==> src/rtl/bfp_decomp_arbiter_if.sv <==
// Stream bundle between the U-plane sources, the arbiter and the BFP decompression gearbox.
// The slave modport is the arbiter's view. The master modport is the view of the sources plus the gearbox.
interface bfp_decomp_arbiter_if #(
   parameter int N_PORTS = 4,
   parameter int IDX_W   = $clog2(N_PORTS)
);
   logic [N_PORTS*64-1:0] s_axis_tdata;
   logic [N_PORTS*8-1:0]  s_axis_tkeep;
   logic [N_PORTS-1:0]    s_axis_tvalid;
   logic [N_PORTS-1:0]    s_axis_tlast;
   logic [N_PORTS*40-1:0] s_axis_tuser;
   logic [N_PORTS-1:0]    s_axis_tready;

   logic [63:0]           m_axis_tdata;
   logic [7:0]            m_axis_tkeep;
   logic                  m_axis_tvalid;
   logic                  m_axis_tlast;
   logic [39:0]           m_axis_tuser;
   logic                  m_axis_tready;
   logic [IDX_W-1:0]      m_axis_tid;

   modport slave (
      input  s_axis_tdata, s_axis_tkeep, s_axis_tvalid, s_axis_tlast, s_axis_tuser,
      output s_axis_tready,
      output m_axis_tdata, m_axis_tkeep, m_axis_tvalid, m_axis_tlast, m_axis_tuser, m_axis_tid,
      input  m_axis_tready
   );

   modport master (
      output s_axis_tdata, s_axis_tkeep, s_axis_tvalid, s_axis_tlast, s_axis_tuser,
      input  s_axis_tready,
      input  m_axis_tdata, m_axis_tkeep, m_axis_tvalid, m_axis_tlast, m_axis_tuser, m_axis_tid,
      output m_axis_tready
   );
endinterface

==> src/rtl/bfp_decomp_arbiter.sv <==
// Packet-level round-robin arbiter that feeds N U-plane streams into one BFP decompression gearbox.
// A grant is held from the first beat of a packet to its TLAST. Data passes through combinationally, with no buffering.
module bfp_decomp_arbiter #(
   parameter int N_PORTS = 4,
   parameter int IDX_W   = $clog2(N_PORTS)
) (
   input  logic                clk,
   input  logic                rst_n,
   input  logic                enable,
   bfp_decomp_arbiter_if.slave bus,
   output logic                busy,
   output logic [15:0]         pkt_count,
   output logic                err_comp_meth
);
   typedef enum logic {IDLE = 1'b0, LOCKED = 1'b1} state_t;

   state_t           state_q, state_d;
   logic [IDX_W-1:0] grant_q, grant_d;
   logic [IDX_W-1:0] last_grant_q, last_grant_d;
   logic             first_q, first_d;
   logic             err_q, err_d;
   logic [15:0]      pkt_count_q, pkt_count_d;

   logic [63:0]      port_tdata [N_PORTS];
   logic [7:0]       port_tkeep [N_PORTS];
   logic [39:0]      port_tuser [N_PORTS];

   logic             arb_found;
   logic [IDX_W-1:0] arb_idx;
   logic [IDX_W:0]   arb_cand;
   logic             m_valid;
   logic             m_hs;
   logic             bad_meth;
   logic [N_PORTS-1:0] s_tready;

   genvar gi;
   generate
      for (gi = 0; gi < N_PORTS; gi++) begin : g_port
         assign port_tdata[gi] = bus.s_axis_tdata[gi*64 +: 64];
         assign port_tkeep[gi] = bus.s_axis_tkeep[gi*8 +: 8];
         assign port_tuser[gi] = bus.s_axis_tuser[gi*40 +: 40];
      end
   endgenerate

   // Search last_grant+1, +2, ... with wrap-around. The first requester found wins.
   always_comb begin
      arb_found = 1'b0;
      arb_idx   = '0;
      arb_cand  = '0;
      for (int i = 1; i <= N_PORTS; i++) begin
         arb_cand = {1'b0, last_grant_q} + (IDX_W+1)'(i);
         if (arb_cand >= (IDX_W+1)'(N_PORTS)) begin
            arb_cand = arb_cand - (IDX_W+1)'(N_PORTS);
         end
         if (!arb_found && bus.s_axis_tvalid[arb_cand[IDX_W-1:0]]) begin
            arb_found = 1'b1;
            arb_idx   = arb_cand[IDX_W-1:0];
         end
      end
   end

   assign m_valid  = (state_q == LOCKED) && bus.s_axis_tvalid[grant_q];
   assign m_hs     = m_valid && bus.m_axis_tready;
   // udCompMeth 0000 and 0001 are the only methods the gearbox understands.
   assign bad_meth = (port_tuser[grant_q][35:33] != 3'b000);

   always_comb begin
      s_tready = '0;
      if (state_q == LOCKED) begin
         s_tready[grant_q] = bus.m_axis_tready;
      end
   end

   assign bus.s_axis_tready = s_tready;
   assign bus.m_axis_tvalid = m_valid;
   assign bus.m_axis_tdata  = port_tdata[grant_q];
   assign bus.m_axis_tkeep  = port_tkeep[grant_q];
   assign bus.m_axis_tuser  = port_tuser[grant_q];
   assign bus.m_axis_tlast  = bus.s_axis_tlast[grant_q];
   assign bus.m_axis_tid    = grant_q;

   always_comb begin
      state_d      = state_q;
      grant_d      = grant_q;
      last_grant_d = last_grant_q;
      first_d      = first_q;
      pkt_count_d  = pkt_count_q;
      err_d        = 1'b0;
      case (state_q)
         IDLE: begin
            if (enable && arb_found) begin
               state_d = LOCKED;
               grant_d = arb_idx;
               first_d = 1'b1;
            end
         end
         LOCKED: begin
            if (m_hs) begin
               first_d = 1'b0;
               err_d   = first_q && bad_meth;
               if (bus.s_axis_tlast[grant_q]) begin
                  state_d      = IDLE;
                  last_grant_d = grant_q;
                  pkt_count_d  = pkt_count_q + 16'd1;
               end
            end
         end
         default: state_d = IDLE;
      endcase
   end

   always_ff @(posedge clk) begin
      if (!rst_n) begin
         state_q      <= IDLE;
         grant_q      <= '0;
         last_grant_q <= IDX_W'(N_PORTS - 1);
         first_q      <= 1'b0;
         err_q        <= 1'b0;
         pkt_count_q  <= '0;
      end else begin
         state_q      <= state_d;
         grant_q      <= grant_d;
         last_grant_q <= last_grant_d;
         first_q      <= first_d;
         err_q        <= err_d;
         pkt_count_q  <= pkt_count_d;
      end
   end

   assign busy          = (state_q == LOCKED);
   assign pkt_count     = pkt_count_q;
   assign err_comp_meth = err_q;
endmodule
==> src/flat_wrapper.sv <==
// flat-port wrapper written by rule: the top's interface ports become plain ports
module bfp_decomp_arbiter_flat 
#(
   parameter int N_PORTS = 4,
   parameter int IDX_W   = $clog2(N_PORTS)
)
  (clk, rst_n, enable, busy, pkt_count, err_comp_meth, bus_s_axis_tdata, bus_s_axis_tkeep, bus_s_axis_tvalid, bus_s_axis_tlast, bus_s_axis_tuser, bus_s_axis_tready, bus_m_axis_tdata, bus_m_axis_tkeep, bus_m_axis_tvalid, bus_m_axis_tlast, bus_m_axis_tuser, bus_m_axis_tid, bus_m_axis_tready);
  bfp_decomp_arbiter_if #(.N_PORTS(N_PORTS), .IDX_W(IDX_W)) bus_i ();
  input  logic clk;
  input  logic rst_n;
  input  logic enable;
  output logic busy;
  output logic [15:0] pkt_count;
  output logic err_comp_meth;
  input wire logic [$bits(bus_i.s_axis_tdata)-1:0] bus_s_axis_tdata;
  input wire logic [$bits(bus_i.s_axis_tkeep)-1:0] bus_s_axis_tkeep;
  input wire logic [$bits(bus_i.s_axis_tvalid)-1:0] bus_s_axis_tvalid;
  input wire logic [$bits(bus_i.s_axis_tlast)-1:0] bus_s_axis_tlast;
  input wire logic [$bits(bus_i.s_axis_tuser)-1:0] bus_s_axis_tuser;
  output wire logic [$bits(bus_i.s_axis_tready)-1:0] bus_s_axis_tready;
  output wire logic [$bits(bus_i.m_axis_tdata)-1:0] bus_m_axis_tdata;
  output wire logic [$bits(bus_i.m_axis_tkeep)-1:0] bus_m_axis_tkeep;
  output wire logic [$bits(bus_i.m_axis_tvalid)-1:0] bus_m_axis_tvalid;
  output wire logic [$bits(bus_i.m_axis_tlast)-1:0] bus_m_axis_tlast;
  output wire logic [$bits(bus_i.m_axis_tuser)-1:0] bus_m_axis_tuser;
  output wire logic [$bits(bus_i.m_axis_tid)-1:0] bus_m_axis_tid;
  input wire logic [$bits(bus_i.m_axis_tready)-1:0] bus_m_axis_tready;
  assign bus_i.s_axis_tdata = bus_s_axis_tdata;
  assign bus_i.s_axis_tkeep = bus_s_axis_tkeep;
  assign bus_i.s_axis_tvalid = bus_s_axis_tvalid;
  assign bus_i.s_axis_tlast = bus_s_axis_tlast;
  assign bus_i.s_axis_tuser = bus_s_axis_tuser;
  assign bus_s_axis_tready = bus_i.s_axis_tready;
  assign bus_m_axis_tdata = bus_i.m_axis_tdata;
  assign bus_m_axis_tkeep = bus_i.m_axis_tkeep;
  assign bus_m_axis_tvalid = bus_i.m_axis_tvalid;
  assign bus_m_axis_tlast = bus_i.m_axis_tlast;
  assign bus_m_axis_tuser = bus_i.m_axis_tuser;
  assign bus_m_axis_tid = bus_i.m_axis_tid;
  assign bus_i.m_axis_tready = bus_m_axis_tready;
  bfp_decomp_arbiter #(.N_PORTS(N_PORTS), .IDX_W(IDX_W)) u_core (.clk(clk), .rst_n(rst_n), .enable(enable), .bus(bus_i), .busy(busy), .pkt_count(pkt_count), .err_comp_meth(err_comp_meth));
endmodule
==> config.mk <==
export PLATFORM = asap7
export DESIGN_NAME = bfp_decomp_arbiter_flat
export DESIGN_NICKNAME = d
export VERILOG_FILES = /design/src/rtl/bfp_decomp_arbiter_if.sv /design/src/rtl/bfp_decomp_arbiter.sv /design/src/flat_wrapper.sv
export SDC_FILE = /design/constraint.sdc
export NUM_CORES = 1
export LEC_CHECK = 0
export BUFFER_PORTS_ARGS = -buffer_cell BUFx2_ASAP7_75t_R
export CAP_MARGIN = 25
export CORE_MARGIN = 2
export CORE_UTILIZATION = 30
export CORNER = WC
export DETAILED_ROUTE_END_ITERATION = 16
export PLACE_DENSITY = 0.69
export SLEW_MARGIN = 20
export SYNTH_ARGS = -nofsm -noshare
export SYNTH_HDL_FRONTEND = slang
export SYNTH_SLANG_ARGS = --single-unit
==> constraint.sdc <==
# times in ps, capacitances in fF
create_clock -name clk -period 470 [get_ports clk]
set_input_delay 94 -clock clk [delete_from_list [all_inputs] [get_ports clk]]
set_output_delay 94 -clock clk [all_outputs]
set_load 1 [all_outputs]
# Yosys cells after proc, flatten, opt, wreduce, memory -nomap -nowiden
# Index checks and enable logic that the tools add are counted.
[word_totals] inputBits=460 register_bits=23
[classes] add_sub_neg=9 eq_ne=2 bitwise=3 order_cmp=11 n_reduce_logical=16 mux=43
[op_table] cell="$bmux 64 s2" count=1
[op_table] cell="$mux 64" count=2
[op_table] cell="$bmux 40 s2" count=1
[op_table] cell="$mux 40" count=2
[op_table] cell="$add 16x1->16 const B" count=1
[op_table] cell="$bmux 8 s2" count=1
[op_table] cell="$mux 1" count=16
[op_table] cell="$mux 2" count=8
[op_table] cell="$mux 8" count=2
[op_table] cell="$ge 3x3->1 const B" count=5
[op_table] cell="$lt 2x3->1 const B" count=5
[op_table] cell="$bmux 1 s2" count=6
[op_table] cell="$logic_and 1x1->1" count=8
[op_table] cell="$sub 2x1->2 const B" count=4
[op_table] cell="$add 2x2->3 const B" count=2
[op_table] cell="$reduce_and 3->1" count=2
[op_table] cell="$and 4x4->4" count=1
[op_table] cell="$mux 4" count=1
[op_table] cell="$pmux 1 s2" count=2
[op_table] cell="$reduce_and 2->1" count=2
[op_table] cell="$add 2x1->3 const B" count=1
[op_table] cell="$add 2x3->3 const B" count=1
[op_table] cell="$logic_not 1->1" count=3
[op_table] cell="$not 2->3" count=1
[op_table] cell="other kinds (6)" count=6

# Longest topological paths before layout
# Gate-level depths: netlist of the first run.
[logic_depth] depth_word=18 depth_mapped=9 mapped_depth_nobuf=7

# Worst setup path before layout of the first run
# OpenSTA, ideal clock, no wires.
[synth_timing] path_kind="reg-to-output" from="reg u_core.grant_q[1] (netlist: u_core.bus.m_axis_tid[1])" to="out bus_m_axis_tdata[34]" path_stages_with_launch=8 required_time_ps=376.0 path_slack_ps=-17.4 arrival_time_ps=393.4 cell_sequence="DFFHQNx1 -> INVx1 -> BUFx2 -> BUFx2 -> BUFx2 -> AO21x1 -> OR2x2 -> OA21x2"
[synth_via] elab_chain_len=4
[synth_lines] item="start: declaration" line_no="bfp_decomp_arbiter.sv:18" text="logic [IDX_W-1:0] grant_q, grant_d;"
[synth_lines] item="start signal: assignment" line_no="bfp_decomp_arbiter.sv:122" text="grant_q <= grant_d;"
[synth_lines] item="$not 2->3 (implied by the code)" line_no="bfp_decomp_arbiter.sv:76" text="assign bus.m_axis_tdata = port_tdata[grant_q];"
[synth_lines] item="$bmux 64 s2" line_no="bfp_decomp_arbiter.sv:76"
[synth_lines] item="$mux 64 (implied by the code) (2 in a row)" line_no="bfp_decomp_arbiter.sv:76"
[synth_lines] item="end: declaration" line_no="flat_wrapper.sv:21" text="output wire logic [$bits(bus_i.m_axis_tdata)-1:0] bus_m_axis_tdata;"
# No other way between the ends. The select of a mux whose other input is x is not followed.

# Worst setup path after layout of the first run
[layout_timing] from="reg u_core.grant_q[1] (netlist: u_core.bus.m_axis_tid[1])" to="out bus_m_axis_tkeep[0]"
[layout_via] elab_chain_len=4
[layout_lines] item="$not 2->3 (implied by the code)" line_no="bfp_decomp_arbiter.sv:77" text="assign bus.m_axis_tkeep = port_tkeep[grant_q];"
[layout_lines] item="$bmux 8 s2" line_no="bfp_decomp_arbiter.sv:77"
[layout_lines] item="$mux 8 (implied by the code) (2 in a row)" line_no="bfp_decomp_arbiter.sv:77"
[layout_lines] item="end: declaration" line_no="flat_wrapper.sv:22" text="output wire logic [$bits(bus_i.m_axis_tkeep)-1:0] bus_m_axis_tkeep;"
# No other way between the ends. The select of a mux whose other input is x is not followed.

==> results of run 1 <==
==> metal layers <==
metal  GRT usage  up-vias
M1             -     4200
M4         0.103      431
M7             0        -
M6             0        0
M3         0.195     1115
M2         0.208     5246
M5        0.0933        2
==> flip-flops by register name, summed over array words and instances, names as in the netlist <==
register               count
u_core.first_q             1
u_core.err_comp_meth       1
u_core.last_grant_q        2
u_core.busy                1
u_core.bus.m_axis_tid      2
u_core.pkt_count          16
==> power by group through the flow <==
| stage | Sequential, µW | Clock (µW) | Combinational, µW |
|---|---|---|---|
| floorplan | 49.5 | 0 | 200 |
| global placement | 50.1 | 0 | 317 |
| detailed placement | 50.1 | 0 | 318 |
| CTS | 48.2 | 24.2 | 322 |
| global route | 48.4 | 25.6 | 358 |
| finish | 48.3 | 24.3 | 344 |
==> worst min path at each step <==
stage | from | end | cells past startpoint
global placement | u_core.pkt_count[14] | u_core.pkt_count[14] | 1
global route | rst_n | u_core.pkt_count[14] | 3
finish | rst_n | u_core.pkt_count[14] | 3
detailed placement | u_core.pkt_count[14] | u_core.pkt_count[14] | 1
CTS | rst_n | u_core.pkt_count[14] | 3
floorplan | u_core.pkt_count[14] | u_core.pkt_count[14] | 1
==> area by class of cell <==
cell class / instances / area, µm²
multi-input cells: 771 / 71.3
repair buffers: 656 / 53.7
inverters: 32 / 1.72
flip-flops and latches: 23 / 6.77
well taps: 122 / 3.56
clock buffers: 4 / 0.379
fillers: 1569 / 138
repair inverters: 1 / 0.117
==> synthesized netlist by cell type, types with 2 or more instances <==
cell      count
AND2x2      236
AO21x1      234
OR2x2       118
OA21x2      113
BUFx2        79
INVx1        29
DFFHQNx1     23
AND3x1       10
OR3x1        10
OAI21x1       8
OR4x1         8
OA211x2       7
XNOR2x2       5
NAND2x1       4
AOI21x1       3
BUFx6f        3
AND4x1        2
AO22x1        2
INVx5         2
NOR3x1        2
==> layout by cell type (no fill, tap or decap), types with 12 or more instances in the layout <==
cell type / count
BUFx2: 585
AO21x1: 234
AND2x2: 228
OR2x2: 118
OA21x2: 113
BUFx3: 33
INVx1: 28
BUFx12f: 21
DFFHQNx1: 21
BUFx6f: 12
==> through the flow <==
step / TNS, ps / hold WS [ps] / total power [µW] / setup WS, ps / std cells
after floorplan: 0 / 80.8 / 249 / 7.32 / 908
after global placement: -60.4 / 88.5 / 367 / -8.87 / 1589
after detailed placement: -116 / 88.6 / 368 / -11.6 / 1589
after CTS: -9064 / 75.8 / 395 / -87.9 / 1594
after global routing: -10641 / 78.2 / 432 / -97.6 / 1609
final: -9094 / 77.2 / 417 / -86.2 / 1609
==> what timing repair did <==
item | 4_1_cts | 5_1_grt
setup buffers | 0 | 6
cloned | 1 | 9
pin swaps | 0 | 12
resized for setup | 16 | 93
setup endpoints to repair | 120 | 133
==> kinds of logic after synthesis <==
logic type	count (synthesis)	synth area share
compound gates	372	0.411
xor+xnor	5	0.00942
buf+inv	114	0.0908
flops	23	0.0788
simple gates	394	0.410
==> critical path, delay by kind of cell (launching register included) <==
kind / cells / cell delay [ps]
buffers and inverters: 4 / 134
DFF: 1 / 131
and+or+nand+nor: 2 / 60
AOI/OAI and AO/OA: 2 / 58
==> impl_metrics.toml, run 1 <==
[yosys]
synth_top_area_share = 0.243
ys_seq_elements = 23
synth_seq_area_share = 0.0788
async_reset_ff_frac = 0
synth-main-ff-cell = "DFFHQNx1"
yosys_warnings = 1
yosysUniqueCellTypes = 30
synth_largest_area_cell = "AND2x2"
syn-num-nets = 1368
syn_inst = 908
synth.area.top_cells = "AND2x2 (24%), AO21x1 (24%), OA21x2 (14%)"
syn_area_per_cell_um2 = 0.0937
synth_area_um2 = 85.1

[floorplan]
die_y_um = 20.8
die_area_um2 = 434
die_w_um = 20.8
coreArea_um2 = 276
io_pins = 598
start_util = 0.309
row_count = 61

[setup_path]
endpoint = "bus_m_axis_tkeep[0]"
critPathRequiredTime_ps = 376
crit_slowest_cell = "DFFHQNx3"
cp-startpoint = "u_core.bus.m_axis_tid[1]"
crit_top_cell = "BUFx12f"
cp_max_fo = 9
end_kind = "output pin"
r2r-start = "u_core.bus.m_axis_tid[1]"
slowest_delay_ps = 131
rr_worst_depth = 9
crit_chain = "BUFx12f > BUFx12f > BUFx12f > AND2x4 > AO21x1 > OR2x2 > OA21x2 > BUFx3"
reg2reg_setup_slack_ps = -32
worstReg2RegEnd = "u_core.pkt_count[6]"
worstSetupPathType = "reg -> out"
cp-start-kind = "register"
arrival_ps = 462

[grt]
grt_pass1_wl_um = 6330
grt_overflow = 0
grt.total_usage = 0.119
grt_max_degree = 77
grt_pass1_vias = 9770

[route]
drtIter0Drc = 173
drt-pass1-iter-count = 3
route.m4.wl_um = 925
detail_route.wl_per_cell_um = 2.99
routed_wl_um = 4800
m2Wirelength_um = 1390
drcViolationCount = 0
viasPerCell = 6.83
wl_m3_um = 1800
num_vias = 10994
ant_nets = 0

[sta]
drv_slew = 0
maxSlewHeadroom = 0.460
tightest_slew_ps = 173
layout_worst_path_cycle_share = 1.18
rsz0062_at_grt = "true"
hold_violations = 0
setup_viol = 133
skew_ps = 3.88
period_needed_ps = 556
setup_slack_ps = -86.2
max_freq_mhz = 1800

[clock_tree]
cts_buffers = 3
clockBufferDepth = 2
path_clk_slew_ps = 37
htree_levels = 1
cts_tree = "built"
cts_hold_buf = 0
cts-root-buf = "BUFx4"
clock_latency_ps = 76
cts.sinks = 23

[placement]
io_buffers = 597
gp_congestion = 0.649
dpl_cell_area_um2 = 131
place_hpwl_um = 4020

[pwr]
p_seq_frac = 0.116
power_density_nw_per_um2 = 3030
switching_share = 0.337
internal_power_uw = 274
p_clk_frac = 0.058
power_frac_comb = 0.826
switchingPower_uw = 140
p_leak_uw = 1.89
peakVddDrop_v = 0.000964

[status]
status = "complete, but fails checks"
failed_checks = "negative setup slack"

[worst_hold_path]
min_path_type = "in -> reg"

[final_layout]
synthToLayoutAreaGrowth_pct = 61.6
fin_nets = 1948
drive_gt1_frac = 0.775
fin_util = 0.499
fin_area_um2 = 138
antennaDiodeCount = 0

[flow_run]
maxCapViolations = 0
(Power assumes the default switching activity.)
==> inputs of run 2 (changes only) <==
CORE_AREA = 1 1 19.6 19.8   (was default)
CORE_MARGIN = default   (was 2)
CORE_UTILIZATION = default   (was 30)
DIE_AREA = 0 0 20.6 20.8   (was default)
PLACE_DENSITY = 0.59   (was 0.69)
==> run 2 against run 1 <==
Non-clock buffer count is 5 higher. Global-route usage is 0.94 points lower. Critical endpoint unchanged. The run still ends with negative setup slack unresolved. Via count is 1.7% lower. Die area decreased by 1.4%. Count of clock-buffer cells in the layout unchanged. Combinational power shrank 3%. Sequential cell count did not move. Sequential power hardly changed.
==> impl_metrics.toml, run 2 (synthesis results as in run 1) <==
[status]
status = "complete, but fails checks"
failed_checks = "negative setup slack"

[clock_tree]
htree_levels = 1
cts_buffers = 3
cts_tree = "built"
cts-root-buf = "BUFx4"
clockBufferDepth = 2
path_clk_slew_ps = 42
clock_latency_ps = 78
cts.sinks = 23

[floorplan]
die_area_um2 = 428
row_count = 69
io_pins = 598
die_w_um = 20.6
coreArea_um2 = 345
die_y_um = 20.8
start_util = 0.247

[grt]
grt_use_m3 = 0.184
grt_pass1_vias = 10082
grt_max_degree = 69
grt.total_usage = 0.109
grt_overflow = 0
gr-usage-m4 = 0.0656
grt_pass1_wl_um = 5910
top_usage_layer = "M2"
grt_use_m2 = 0.228

[sta]
skew_ps = 4.81
tns_ps = -9339
setup_slack_ps = -99.0
setup_viol = 119
layout_worst_path_cycle_share = 1.21
max_freq_mhz = 1760
drv_slew = 0
maxSlewHeadroom = 0.603
tightest_slew_ps = 127
rsz0062_at_grt = "true"
period_needed_ps = 569
hold_violations = 0

[pwr]
peakVddDrop_v = 0.00136
power_frac_comb = 0.788
p_leak_uw = 1.84
p_clk_frac = 0.098
power_density_nw_per_um2 = 3090
p_seq_frac = 0.114
switching_share = 0.325
internal_power_uw = 283
switchingPower_uw = 137

[final_layout]
drive_gt1_frac = 0.777
antennaDiodeCount = 0
fin_area_um2 = 137
synthToLayoutAreaGrowth_pct = 60.4
mostFrequentLayoutCells = "BUFx2 (601), AO21x1 (234), AND2x2 (233)"
largest_reg_flops = 16
fin_nets = 1953
final_common_cell = "BUFx2"
fin_cells = 1630

[placement]
place_hpwl_um = 3410
io_buffers = 597
dpl.cell_count = 1614
gp_congestion = 0.619
dpl_cell_area_um2 = 132

[setup_path]
end_kind = "output pin"
critPathRequiredTime_ps = 376
cp-start-kind = "register"
arrival_ps = 475
cp_max_fo = 26
worstSetupPathType = "reg -> out"

[route]
ant_nets = 0
drcViolationCount = 0
num_vias = 10803
drtIter0Drc = 115
viasPerCell = 6.63
detail_route.wl_per_cell_um = 2.53
drt-pass1-iter-count = 4
routed_wl_um = 4130

[flow_run]
maxCapViolations = 0

[worst_hold_path]
min_path_type = "in -> reg"
-- run 2: changes by cell type in the layout (fill, tap and decap cells not counted), moves of 2 or more --
cell / delta
AND3x2: +3
BUFx3: -7
AND3x1: -2
BUFx6f: +7
AND2x2: +5
BUFx12f: -11
BUFx2: +16
AND2x4: -5
-- run 2: worst max-delay path: stages (launching register included) --
cell      delay [ps]
DFFHQNx3         130
BUFx12f           44
BUFx12f           36
AND2x2            36
AO21x1            42
OR2x2             40
OA21x2            26
BUFx2             30
-- run 2: layout make-up --
class                   instances  area [µm²]
repair inverters                1      0.0875
inverters                      32        1.69
multi-input cells             771        70.9
flip-flops and latches         23        6.77
clock buffers                   4       0.744
well taps                     138        4.02
fillers                      1824         209
repair buffers                661        52.3
-- run 2: worst paths after layout --
| check | depth (start not counted) | startpoint | end | slack (ps) |
|---|---|---|---|---|
| max | 7 | u_core.bus.m_axis_tid[1] | bus_m_axis_tkeep[0] | -99 |
| min | 3 | rst_n | u_core.pkt_count[14] | 74 |
| max reg2reg | 7 | u_core.bus.m_axis_tid[1] | u_core.pkt_count[14] | -2 |
| min reg2reg | 1 | u_core.pkt_count[14] | u_core.pkt_count[14] | 88 |
-- run 2: routing by layer --
layer / wire, µm / vias to the layer above
M1: - / 4210
M2: 1400 / 5208
M3: 1590 / 1006
M4: 643 / 379
M5: 492 / 0
M6: 0 / 0
M7: 0 / -
-- run 2: stage by stage --
stage          hold WS [ps]  power, µW  setup WS, ps   util
2_1_floorplan          80.8        249          7.32      -
3_3_place_gp           84.5        367         -7.34  0.382
3_5_place_dp           84.4        368         -7.76  0.382
4_1_cts                72.4        421         -96.2  0.393
5_1_grt                76.0        439          -112  0.396
6_report               74.0        422         -99.0  0.396
-- run 2: power groups by stage --
stage,clock (µW),combinational [µW],sequential (µW)
floorplan,0,200,49.5
global placement,0,317,49.9
detailed placement,0,318,50.0
CTS,41.4,332,48.1
global route,43.2,348,48.1
finish,41.2,333,48.1
-- run 2: timing repair --
item | CTS | global route
setup buffers | 1 | 7
gates resized for setup | 71 | 10
gates cloned | 3 | 1
pin swaps | 1 | 3
setup endpoints to repair | 121 | 133
hold buffers | 0 | 0
==> inputs of run 3 (changes only) <==
CORE_AREA = 1.5 1.5 19 19.2   (was 1 1 19.6 19.8)
DIE_AREA = 0 0 20.5 20.7   (was 0 0 20.6 20.8)
PLACE_DENSITY = 0.65   (was 0.59)
==> run 3 against run 2 <==
The flow still finishes with violations (negative setup slack). Non-clock buffer count increased by 19. Combinational power increased by 16%. Wire length is 10% higher. Sequential power hardly changed. Count of clock-buffer cells in the layout unchanged. Hold slack got worse by 21 ps. Design area is 9.0% higher. Setup slack improved by 5.6 ps. Power grew 8.8%. Global-route usage up 1.1 points. Maximum frequency rose by 0.99%. Core utilization up 9.0 points.
==> impl_metrics.toml, run 3 (synthesis results as in run 1) <==
[clock_tree]
cts.sinks = 23
cts_tree = "built"
cts_buffers = 3
cts_hold_buf = 0
cts-root-buf = "BUFx4"
clockBufferDepth = 2
path_clk_slew_ps = 37
clock_latency_ps = 76
htree_levels = 1

[final_layout]
mostFrequentLayoutCells = "BUFx2 (512), AO21x1 (234), AND2x2 (141)"
final_common_cell = "BUFx2"
fin_area_um2 = 149
largest_reg_flops = 16
fin_nets = 1971
antennaDiodeCount = 0
drive_gt1_frac = 0.778
fin_util = 0.486
num-fill-cells = 1695
synthToLayoutAreaGrowth_pct = 74.8

[pwr]
switchingPower_uw = 148
p_clk_frac = 0.053
power_uw = 459
peakVddDrop_v = 0.00102
internal_power_uw = 309
power_density_nw_per_um2 = 3090
switching_share = 0.323
p_leak_uw = 2.13
p_seq_frac = 0.105
power_frac_comb = 0.843

[sta]
setup_slack_ps = -93.4
rsz0062_at_grt = "true"
setup_viol = 134
tns_ps = -10036
period_needed_ps = 563
maxSlewHeadroom = 0.564
hold_violations = 0
tightest_slew_ps = 140
max_freq_mhz = 1770
layout_worst_path_cycle_share = 1.20
skew_ps = 3.97
whs_ps = 52.9
drv_slew = 0

[route]
drt-pass1-iter-count = 4
num_vias = 11171
drcViolationCount = 0
viasPerCell = 6.81
routed_wl_um = 4550
drtIter0Drc = 161
ant_nets = 0
detail_route.wl_per_cell_um = 2.78

[grt]
grt_overflow = 0
grt_pass1_vias = 10361
grt_max_degree = 53
grt_pass1_wl_um = 6330
grt.total_usage = 0.120

[status]
failed_checks = "negative setup slack"
status = "complete, but fails checks"

[floorplan]
row_count = 65
coreArea_um2 = 306
die_w_um = 20.5
die_area_um2 = 424
start_util = 0.278
io_pins = 598
die_y_um = 20.7

[setup_path]
worstSetupPathType = "reg -> out"
cp-startpoint = "u_core.bus.m_axis_tid[1]"
crit_chain = "BUFx6f > BUFx12f > BUFx12f > AND2x4 > AO21x1 > OR2x2 > OA21x2 > BUFx6f"
cp-start-kind = "register"
crit_slowest_cell = "DFFHQNx3"
critPathRequiredTime_ps = 376
end_kind = "output pin"
arrival_ps = 469
cp_max_fo = 7
slowest_delay_ps = 124
r2r-start = "u_core.bus.m_axis_tid[1]"

[placement]
dpl_cell_area_um2 = 132
io_buffers = 597
place_hpwl_um = 3720
gp_congestion = 0.653

[worst_hold_path]
worstHoldStart = "rst_n"
min_path_type = "in -> reg"

[flow_run]
maxCapViolations = 0
==> run 3: final timing paths <==
kind,end,slack [ps],depth (start not counted)
worst max-delay path,bus_m_axis_tdata[23],-93,8
worst min-delay path,u_core.pkt_count[15],53,2
worst max register to register,u_core.pkt_count[14],-42,11
worst min register to register,u_core.err_comp_meth,89,2
==> run 3: final cells by class <==
type / instances / area (µm²) / area share
Inverter: 32 / 1.65 / 0.0111
Timing Repair Buffer: 680 / 59.9 / 0.403
Clock buffer: 4 / 0.379 / 0.00255
Tap cell: 130 / 3.79 / 0.0255
Multi-Input combinational cell: 771 / 76.3 / 0.513
Sequential cell: 23 / 6.77 / 0.0455
==> run 3: what timing repair did <==
| item | 4_1_cts | 5_1_grt |
|---|---|---|
| setup buffers | 8 | 6 |
| pin swaps | 62 | 38 |
| setup endpoints to repair | 131 | 138 |
| resized for setup | 270 | 51 |
| gates cloned | 18 | 0 |
==> run 3: worst max-delay path, delay by kind of cell, from the launching register on <==
| family | cells | cell delay (ps) |
|---|---|---|
| DFF | 1 | 124 |
| and+or+nand+nor | 2 | 65 |
| buffers and inverters | 4 | 132 |
| AOI/OAI and AO/OA | 2 | 68 |
==> run 3: stage by stage <==
step	setup WS, ps	cells
2_1_floorplan	7.32	908
5_1_grt	-101	1640
6_report	-93.4	1640
3_5_place_dp	-35.3	1605
3_3_place_gp	-31.7	1605
4_1_cts	-87.1	1635
==> run 3: power by group through the flow <==
stage | clock, µW | sequential (µW) | combinational, µW
3_5_place_dp | 0 | 50.2 | 320
4_1_cts | 24.2 | 48.1 | 377
3_3_place_gp | 0 | 50.2 | 318
5_1_grt | 25.5 | 48.2 | 401
2_1_floorplan | 0 | 49.5 | 200
6_report | 24.1 | 48.2 | 387
==> run 3: layer usage <==
layer / track usage / wire length [µm] / vias to the layer above
M7: 0.000926 / 4 / -
M6: 0.00104 / 4 / 4
M5: 0.0766 / 532 / 10
M4: 0.0790 / 829 / 421
M3: 0.206 / 1790 / 1143
M2: 0.235 / 1400 / 5347
M1: - / - / 4246
